<file path="src/rtl/nes_pad_receiver.sv">
// Serial NES/SNES gamepad receiver: drives latch/clock to NUM_PADS pads, shifts in BUTTONS bits each.
// Optional macro NES_DEBOUNCE_EN: a bit only changes when two consecutive reads agree.
module nes_pad_receiver #(
    parameter int NUM_PADS = 1,
    parameter int BUTTONS  = 8,
    parameter int CLK_DIV  = 150
) (
    input  logic                         clk,
    input  logic                         rst_n,
    input  logic                         poll,
    input  logic [NUM_PADS-1:0]          pad_data,
    output logic                         pad_latch,
    output logic                         pad_clk,
    output logic [NUM_PADS*BUTTONS-1:0]  buttons,
    output logic [NUM_PADS*BUTTONS-1:0]  pressed,
    output logic                         valid,
    output logic                         busy
);
    localparam int W     = NUM_PADS * BUTTONS;
    localparam int DIV_W = $clog2(2 * CLK_DIV);
    localparam int IDX_W = (BUTTONS > 1) ? $clog2(BUTTONS) : 1;

    localparam logic [DIV_W-1:0] LATCH_LAST = DIV_W'(2 * CLK_DIV - 1);
    localparam logic [DIV_W-1:0] HALF_LAST  = DIV_W'(CLK_DIV - 1);
    localparam logic [IDX_W-1:0] IDX_LAST   = IDX_W'(BUTTONS - 1);

    typedef enum logic [2:0] {
        S_IDLE,
        S_LATCH,
        S_GAP,
        S_CLK_HI,
        S_CLK_LO,
        S_DONE
    } state_t;

    state_t              state, state_next;
    logic [NUM_PADS-1:0] sync1, sync2;
    logic [DIV_W-1:0]    div;
    logic [IDX_W-1:0]    bit_idx;
    logic [W-1:0]        raw, raw_next, fresh, btn_next;
    logic                div_last, sample_en;
`ifdef NES_DEBOUNCE_EN
    logic [W-1:0]        prev_fresh;
`endif

    // Released pads pull high, so the synchroniser resets to all-ones.
    always_ff @(posedge clk) begin
        if (!rst_n) begin
            sync1 <= '1;
            sync2 <= '1;
        end else begin
            sync1 <= pad_data;
            sync2 <= sync1;
        end
    end

    assign div_last  = (state == S_LATCH) ? (div == LATCH_LAST) : (div == HALF_LAST);
    assign sample_en = div_last && (state == S_GAP || state == S_CLK_LO);

    // NOTE: every always_comb output gets a default first so no path can infer a latch.
    always_comb begin
        state_next = state;
        case (state)
            S_IDLE:   if (poll) state_next = S_LATCH;
            S_LATCH:  if (div_last) state_next = S_GAP;
            S_GAP:    if (div_last) state_next = (BUTTONS > 1) ? S_CLK_HI : S_DONE;
            S_CLK_HI: if (div_last) state_next = S_CLK_LO;
            S_CLK_LO: if (div_last) state_next = (bit_idx == IDX_LAST) ? S_DONE : S_CLK_HI;
            S_DONE:   state_next = S_IDLE;
            default:  state_next = S_IDLE;
        endcase
    end

    // bit_idx always names the next bit to capture, so GAP and CLK_LO share one sample path.
    always_comb begin
        raw_next = raw;
        if (sample_en) begin
            for (int p = 0; p < NUM_PADS; p++) begin
                raw_next[p * BUTTONS + int'(bit_idx)] = sync2[p];
            end
        end
        fresh = ~raw_next;
`ifdef NES_DEBOUNCE_EN
        btn_next = (fresh & ~(fresh ^ prev_fresh)) | (buttons & (fresh ^ prev_fresh));
`else
        btn_next = fresh;
`endif
    end

    // NOTE: sequential state uses non-blocking assignments so every flop samples pre-edge values.
    always_ff @(posedge clk) begin
        if (!rst_n) begin
            state     <= S_IDLE;
            div       <= '0;
            bit_idx   <= '0;
            raw       <= '0;
            pad_latch <= 1'b0;
            pad_clk   <= 1'b0;
            busy      <= 1'b0;
            valid     <= 1'b0;
            buttons   <= '0;
            pressed   <= '0;
`ifdef NES_DEBOUNCE_EN
            prev_fresh <= '0;
`endif
        end else begin
            state <= state_next;
            div   <= (state_next != state || state == S_IDLE) ? '0 : div + DIV_W'(1);
            raw   <= raw_next;

            if (state == S_IDLE)
                bit_idx <= '0;
            else if (sample_en && bit_idx != IDX_LAST)
                bit_idx <= bit_idx + IDX_W'(1);

            // Outputs are registered from the next state so the pad lines never glitch.
            pad_latch <= (state_next == S_LATCH);
            pad_clk   <= (state_next == S_CLK_HI);
            busy      <= (state_next != S_IDLE);
            valid     <= (state_next == S_DONE);

            if (state_next == S_DONE) begin
                buttons <= btn_next;
                pressed <= btn_next & ~buttons;
`ifdef NES_DEBOUNCE_EN
                prev_fresh <= fresh;
`endif
            end else begin
                pressed <= '0;
            end
        end
    end
endmodule
</file>
<file path="config.mk">
export PLATFORM = asap7
export DESIGN_NAME = nes_pad_receiver
export DESIGN_NICKNAME = d
export VERILOG_FILES = /design/src/rtl/nes_pad_receiver.sv
export SDC_FILE = /design/constraint.sdc
export NUM_CORES = 1
export LEC_CHECK = 0
export BUFFER_PORTS_ARGS = -buffer_cell BUFx2_ASAP7_75t_R
export CORE_UTILIZATION = 63
export CORNER = BC
export DETAILED_ROUTE_END_ITERATION = 6
export PLACE_DENSITY_LB_ADDON = 0.3
export SLEW_MARGIN = 10
export SYNTH_ARGS = -nofsm -noshare
export SYNTH_HDL_FRONTEND = slang
export SYNTH_SLANG_ARGS = --single-unit
</file>
<file path="constraint.sdc">
# times in ps, capacitances in fF
create_clock -name clk -period 480 [get_ports clk]
set_clock_uncertainty 10 [all_clocks]
set_input_delay 0 -clock clk [delete_from_list [all_inputs] [get_ports clk]]
set_output_delay 0 -clock clk [all_outputs]
set_load 0.5 [all_outputs]
</file>
==> flow_summary_export.csv, run 1 <==
group,metric,value,unit
die,core_area,46.3,sq um
worst_setup_path,r2r-end,"buttons[0]",
cells_and_area,drive_above_1_share,33.7,%
timing,max_freq,3.70,GHz
power,p_sw_share,23.8,%
global_route,track_usage,7.70,%
yosys,synth_seq_area_share,43.4,%
power,p_per_area,6660,nW/um^2
yosys,syn_inst,237,
yosys,yosys_warnings,1,
global_route,grt_pass1_vias,1857,
clock_tree,clockBufferDepth,2,
clock_tree,clk_latency,41,ps
worst_setup_path,end_kind,"flop",
global_route,grt_pass1_wl,776,um
yosys,synth_top_area_cell,"DFFHQNx1",
worst_setup_path,timing.reg2reg.setup_slack,210,ps
yosys,ys_seq_elements,45,
die,start_util,65.4,%
placed_design,io_buffers,23,
yosys,yosysUniqueCellTypes,29,
detailed_routing,ant_nets,0,
timing,slew_headroom,69.5,%
die,die-height,8.93,um
min_path,min_to,"sync1",
detailed_routing,avgRoutedWirePerCell,1.47,um
worst_setup_path,r2r-start,"state[2]",
worst_setup_path,cp-start-kind,"flop",
detailed_routing,drt_wl_total,466,um
global_route,grt_max_degree,16,
detailed_routing,wl_m3,221,um
die,row_count,25,
timing,finalSetupViolCount,0,
detailed_routing,vias,2025,
worst_setup_path,worstPathArrival,292,ps
clock_tree,cts_tree,"built",
cells_and_area,fin_cells,317,
detailed_routing,drt_pass1_iterations,4,
power,p_seq_share,63.8,%
placed_design,place_inst,299,
min_path,min_path_cells,6,
yosys,synth_fp_nets,241,
cells_and_area,final_util,72.8,%
detailed_routing,m4WireLength,46,um
clock_tree,numCtsBuffers,5,
detailed_routing,drt_iter0_drc,26,
clock_tree,h-tree-depth,2,
worst_setup_path,crit_type,"flop to flop",
placed_design,place.gp.congestion,0.496,
clock_tree,cts_resized,0,
yosys,synth_top_area_share,43.4,%
yosys,ys_top_cells_by_area,"DFFHQNx1, NAND2x1, NOR2x1, AND3x1, INVx1",
clock_tree,root_buffer,"BUFx2",
yosys,netlist_area,30.3,sq um
power,irDropWorstVdd,1370,uV
clock_tree,postCtsSetupBuffers,0,
timing,setup_tns,0,ps
timing,period_minus_slack,270,ps
global_route,grt_overflow,0,
cells_and_area,nets,270,
min_path,min_path_type,"input pin to flop",
power,leakage,20.5,nW
power,p_switching,0.0533,mW
timing,worst_slew_pin_slew,97.8,ps
clock_tree,clock_sinks,45,
placed_design,place_ws,214,ps
timing,grt_setup_unrepaired,"no",
worst_setup_path,path_max_fanout,15,
timing,slew_violations,0,
die,die_area,79.8,sq um
timing,fin_crit_sh,56.3,%
cells_and_area,fillers,250,
power,p_comb_share,5.9,%
outcome,status,"finished clean",
clock_tree,clkSlewWorstSetupHoldPaths,29,ps
die,die_x,8.93,um
detailed_routing,drt-m2-wl,186,um
power,p_int,0.171,mW
timing,setup_ws,210,ps
worst_setup_path,crit_required,502,ps
cells_and_area,diodes,0,
placed_design,dp_hpwl,332,um
worst_setup_path,ff2ff_path_depth,6,
detailed_routing,drc,0,
cells_and_area,syn2layout_area_growth,11.3,%
power,clkPwrFrac,30.3,%
detailed_routing,via_per_inst,6.39,
timing,final-hold-violation-count,0,
run,max-cap-violations,0,
yosys,avgSynthCellArea,0.128,sq um
die,io_pins,24,
min_path,hp-start,"pad_data",
power,total_power,0.225,mW
worst max path at each step:
stage / startpoint / endpoint
2_1_floorplan: div[4] / pressed[3]
3_3_place_gp: state[2] / buttons[2]
3_5_place_dp: state[2] / buttons[5]
4_1_cts: state[2] / buttons[2]
5_1_grt: state[2] / buttons[1]
6_report: state[2] / buttons[0]
critical path, stage by stage (launching register included):
cell and delay, ps:
DFFHQNx1 71, INVx1 21, OR3x1 30, OR5x1 37
AO21x1 48, NAND2x1 18, OA211x2 21
logic make-up (layout without fill, tap and decap cells):
family | count (synthesis) | after routing | share of synthesized area [%]
AND/OR/NAND/NOR | 102 | 102 | 31.3
flip-flops | 45 | 45 | 43.4
buffers and inverters | 45 | 75 | 8.53
AO/OA/AOI/OAI | 41 | 41 | 14.7
XOR/XNOR | 4 | 4 | 2.12
final cells by class:
cell class	count	area (sq um)	area share, %
clock inverter	1	0.0729	0.216
clock buffer	7	0.554	1.64
tap	50	1.46	4.33
inverter	34	1.52	4.50
sequential	45	13.1	38.9
timing repair buffer	33	2.41	7.14
multi-input combinational	147	14.6	43.2
cell usage in the layout, fill, tap and decap left out, drive strengths merged, types with 2 or more instances in the layout:
cell type and n:
DFFHQN 45, BUF 40, INV 35, NAND2 22, NOR2 20, AND3 18
OA21 12, OA211 12, OR3 11, AO21 10, AND2 8, OR2 6
OR5 6, OR4 6, OAI21 4, AND4 3, XOR2 2, NOR3 2
XNOR2 2
synthesized netlist by cell type:
library cell / instances
AND2x2: 8
AND3x1: 17
AND3x2: 1
AND4x1: 3
AO21x1: 10
AO221x1: 1
AOI21x1: 1
BUFx2: 5
BUFx3: 3
BUFx6f: 3
DFFHQNx1: 45
INVx1: 33
INVx3: 1
NAND2x1: 22
NOR2x1: 20
NOR3x1: 2
OA211x2: 12
OA21x2: 12
OA31x2: 1
OAI21x1: 4
OR2x2: 6
OR3x1: 9
OR3x2: 1
OR3x4: 1
OR4x1: 4
OR4x2: 2
OR5x1: 6
XNOR2x2: 2
XOR2x2: 2
power by group through the flow:
| stage | Combinational (mW) | Sequential, mW | Clock [mW] |
|---|---|---|---|
| final | 0.0132 | 0.143 | 0.0680 |
| after global routing | 0.0138 | 0.143 | 0.0714 |
| after CTS | 0.0131 | 0.143 | 0.0689 |
| after detailed placement | 0.0113 | 0.149 | 0 |
| after global placement | 0.0113 | 0.149 | 0 |
| after floorplan | 0.0102 | 0.149 | 0 |
sequential cells by signal, indices dropped and copies added, names as in the netlist, 3 cells and up:
signal / cells
bit_idx: 3
buttons: 8
div: 9
pressed: 8
raw: 8
state: 3
stage by stage:
stage	cell area (sq um)	hold WS [ps]
final	33.7	8.86
after floorplan	30.3	-5.45
after global placement	32.3	6.03
after CTS	33.7	7.54
after detailed placement	32.3	6.15
after global routing	33.7	8.05
layer usage:
| layer | share of wire, % | global-route usage (%) | vias up |
|---|---|---|---|
| M5 | 2.6 | 2.25 | 0 |
| M2 | 40 | 17.0 | 1049 |
| M3 | 47 | 15.0 | 114 |
| M6 | 0 | 0 | 0 |
| M7 | 0 | 0 | - |
| M1 | - | - | 846 |
| M4 | 9.9 | 3.36 | 16 |
repair_timing:
item	CTS	global route
hold buffers	10	0
endpoints found under the hold margin	19	0
setup endpoints to repair	0	0
No activity file was read; power rests on OpenSTA's default activity.
==> run 2, diff against run 1 <==
--- a/config.mk
+++ b/config.mk
@@ -6,7 +6,7 @@
 export NUM_CORES = 1
 export LEC_CHECK = 0
 export BUFFER_PORTS_ARGS = -buffer_cell BUFx2_ASAP7_75t_R
-export CORE_UTILIZATION = 63
+export CORE_UTILIZATION = 53
 export CORNER = BC
 export DETAILED_ROUTE_END_ITERATION = 6
 export PLACE_DENSITY_LB_ADDON = 0.3
==> constraint.sdc (replaced) <==
# times in ps, capacitances in fF
create_clock -name clk -period 245 [get_ports clk]
set_clock_uncertainty 10 [all_clocks]
set_input_delay 0 -clock clk [delete_from_list [all_inputs] [get_ports clk]]
set_output_delay 0 -clock clk [all_outputs]
set_load 0.5 [all_outputs]
==> run 2 against run 1 <==
Effect of this change:
- count of clock-buffer cells in the layout unchanged
- combinational power up 110%
- critical path depth unchanged
- power up 120%
- utilization down 7.6 points
- register-to-register slack worse by 200 ps
- cell count up 5.7%
- sequential cell count unchanged
- first-iteration DRC count down 3.8%
- non-clock buffer count up 14
- cell area up 5.8%
- largest cell class unchanged
- largest power group unchanged
==> flow_summary_export.csv, run 2 (synthesized netlist as in run 1, its figures left out) <==
group,metric,value,unit
outcome,status,"finished clean",
placed_design,place_ws,7.28,ps
power,leakage,22.9,nW
die,die_area,91.3,sq um
cells_and_area,multi_input_area,14.6,sq um
cells_and_area,final_util,65.1,%
clock_tree,clock_sinks,45,
detailed_routing,drt_pass1_iterations,2,
die,die_x,9.56,um
power,p_switching,0.115,mW
cells_and_area,nets,284,
detailed_routing,drc,0,
clock_tree,root_buffer,"BUFx2",
die,start_util,55.3,%
cells_and_area,final_cell_mix,"DFFHQNx1, BUFx2, INVx1",
cells_and_area,fillers,276,
die,io_pins,24,
detailed_routing,drt_iter0_drc,25,
placed_design,dpl_cell_area,33.7,sq um
cells_and_area,syn2layout_area_growth,17.8,%
timing,setup_tns,0,ps
timing,final-hold-violation-count,0,
worst_setup_path,cp-start-kind,"flop",
global_route,track_usage,7.13,%
power,irDropWorstVdd,4450,uV
cells_and_area,design_area,35.6,sq um
power,p_sw_share,22.9,%
clock_tree,h-tree-depth,2,
cells_and_area,final_common_cell,"DFFHQNx1",
run,max-cap-violations,0,
power,total_power,0.503,mW
global_route,grt_pass1_vias,1869,
placed_design,place.gp.congestion,0.513,
detailed_routing,vias,2111,
clock_tree,cts_resized,0,
cells_and_area,diodes,0,
timing,setup_ws,8.24,ps
worst_setup_path,end_kind,"flop",
cells_and_area,drive_above_1_share,37.0,%
die,die-height,9.56,um
min_path,min_path_cells,6,
worst_setup_path,worstPathArrival,263,ps
timing,finalSetupViolCount,0,
placed_design,io_buffers,23,
placed_design,place_inst,317,
cells_and_area,fin_cells,335,
global_route,grt_overflow,0,
worst_setup_path,path_max_fanout,9,
timing,grt_setup_unrepaired,"no",
detailed_routing,ant_nets,0,
timing,slew_headroom,78.0,%
clock_tree,cts_hold_buf,10,
worst_setup_path,ff2ff_path_depth,6,
timing,slew_violations,0,
power,p_per_area,14100,nW/um^2
global_route,grt_max_degree,16,
cells_and_area,largest_reg_flops,9,
min_path,min_path_type,"input pin to flop",
worst_setup_path,crit_type,"flop to flop",
power,p_seq_share,55.8,%
clock_tree,clkSlewWorstSetupHoldPaths,33,ps
detailed_routing,avgRoutedWirePerCell,1.47,um
timing,fin_crit_sh,96.6,%
global_route,grt_pass1_wl,827,um
power,clkPwrFrac,38.8,%
clock_tree,clk_latency,42,ps
placed_design,dp_hpwl,344,um
timing,period_minus_slack,237,ps
power,p_int,0.388,mW
clock_tree,clockBufferDepth,2,
worst_setup_path,crit_required,271,ps
power,p_comb_share,5.5,%
clock_tree,cts_tree,"built",
cells_and_area,ff_latch_area,13.1,sq um
die,core_area,54.7,sq um
timing,fin_hold_ws,6.27,ps
cells_and_area,largest_register,"div",
timing,worst_slew_pin_slew,70.5,ps
timing,max_freq,4.22,GHz
clock_tree,postCtsSetupBuffers,0,
detailed_routing,via_per_inst,6.30,
detailed_routing,drt_wl_total,491,um
clock_tree,numCtsBuffers,5,
die,row_count,27,
[run 2: cell count changes in the layout (fill, tap and decap cells not counted)]
cell	change
BUFx3	+14
CKINVDCx5p33	+1
BUFx24	+1
BUFx2	-1
INVx3	-1
[run 2: critical path, cell delays in order (launching register included)]
cell and delay, ps:
DFFHQNx1 50, NOR2x1 16, OR4x1 45, OR5x1 50, OR3x1 26, NAND2x1 11, AND3x2 21
[run 2: power groups by stage]
| stage | registers, mW | logic [mW] | clock network (mW) |
|---|---|---|---|
| 6_report | 0.281 | 0.0274 | 0.195 |
| 2_1_floorplan | 0.291 | 0.0199 | 0 |
| 3_5_place_dp | 0.291 | 0.0237 | 0 |
| 5_1_grt | 0.281 | 0.0287 | 0.203 |
| 3_3_place_gp | 0.291 | 0.0236 | 0 |
| 4_1_cts | 0.281 | 0.0274 | 0.197 |
[run 2: layout make-up]
type,count,share of cell area [%]
clock inverters,1,0.900
flip-flops and latches,45,36.8
clock buffers,7,2.58
repair buffers,47,10.2
inverters,34,4.25
multi-input cells,147,40.9
well taps,54,4.42
[run 2: final timing paths]
kind	from	to	slack, ps
setup / recovery	div[4]	pressed[3]	8
hold / removal	pad_data	sync1	6
setup reg to reg	div[4]	pressed[3]	8
hold reg to reg	buttons[2]	pressed[2]	28
[run 2: routing by layer]
| metal | wire [um] | track usage (%) |
|---|---|---|
| M2 | 197 | 16.3 |
| M3 | 227 | 13.2 |
| M4 | 48 | 2.57 |
| M5 | 18 | 2.83 |
| M6 | 0 | 0 |
| M7 | 0 | 0 |
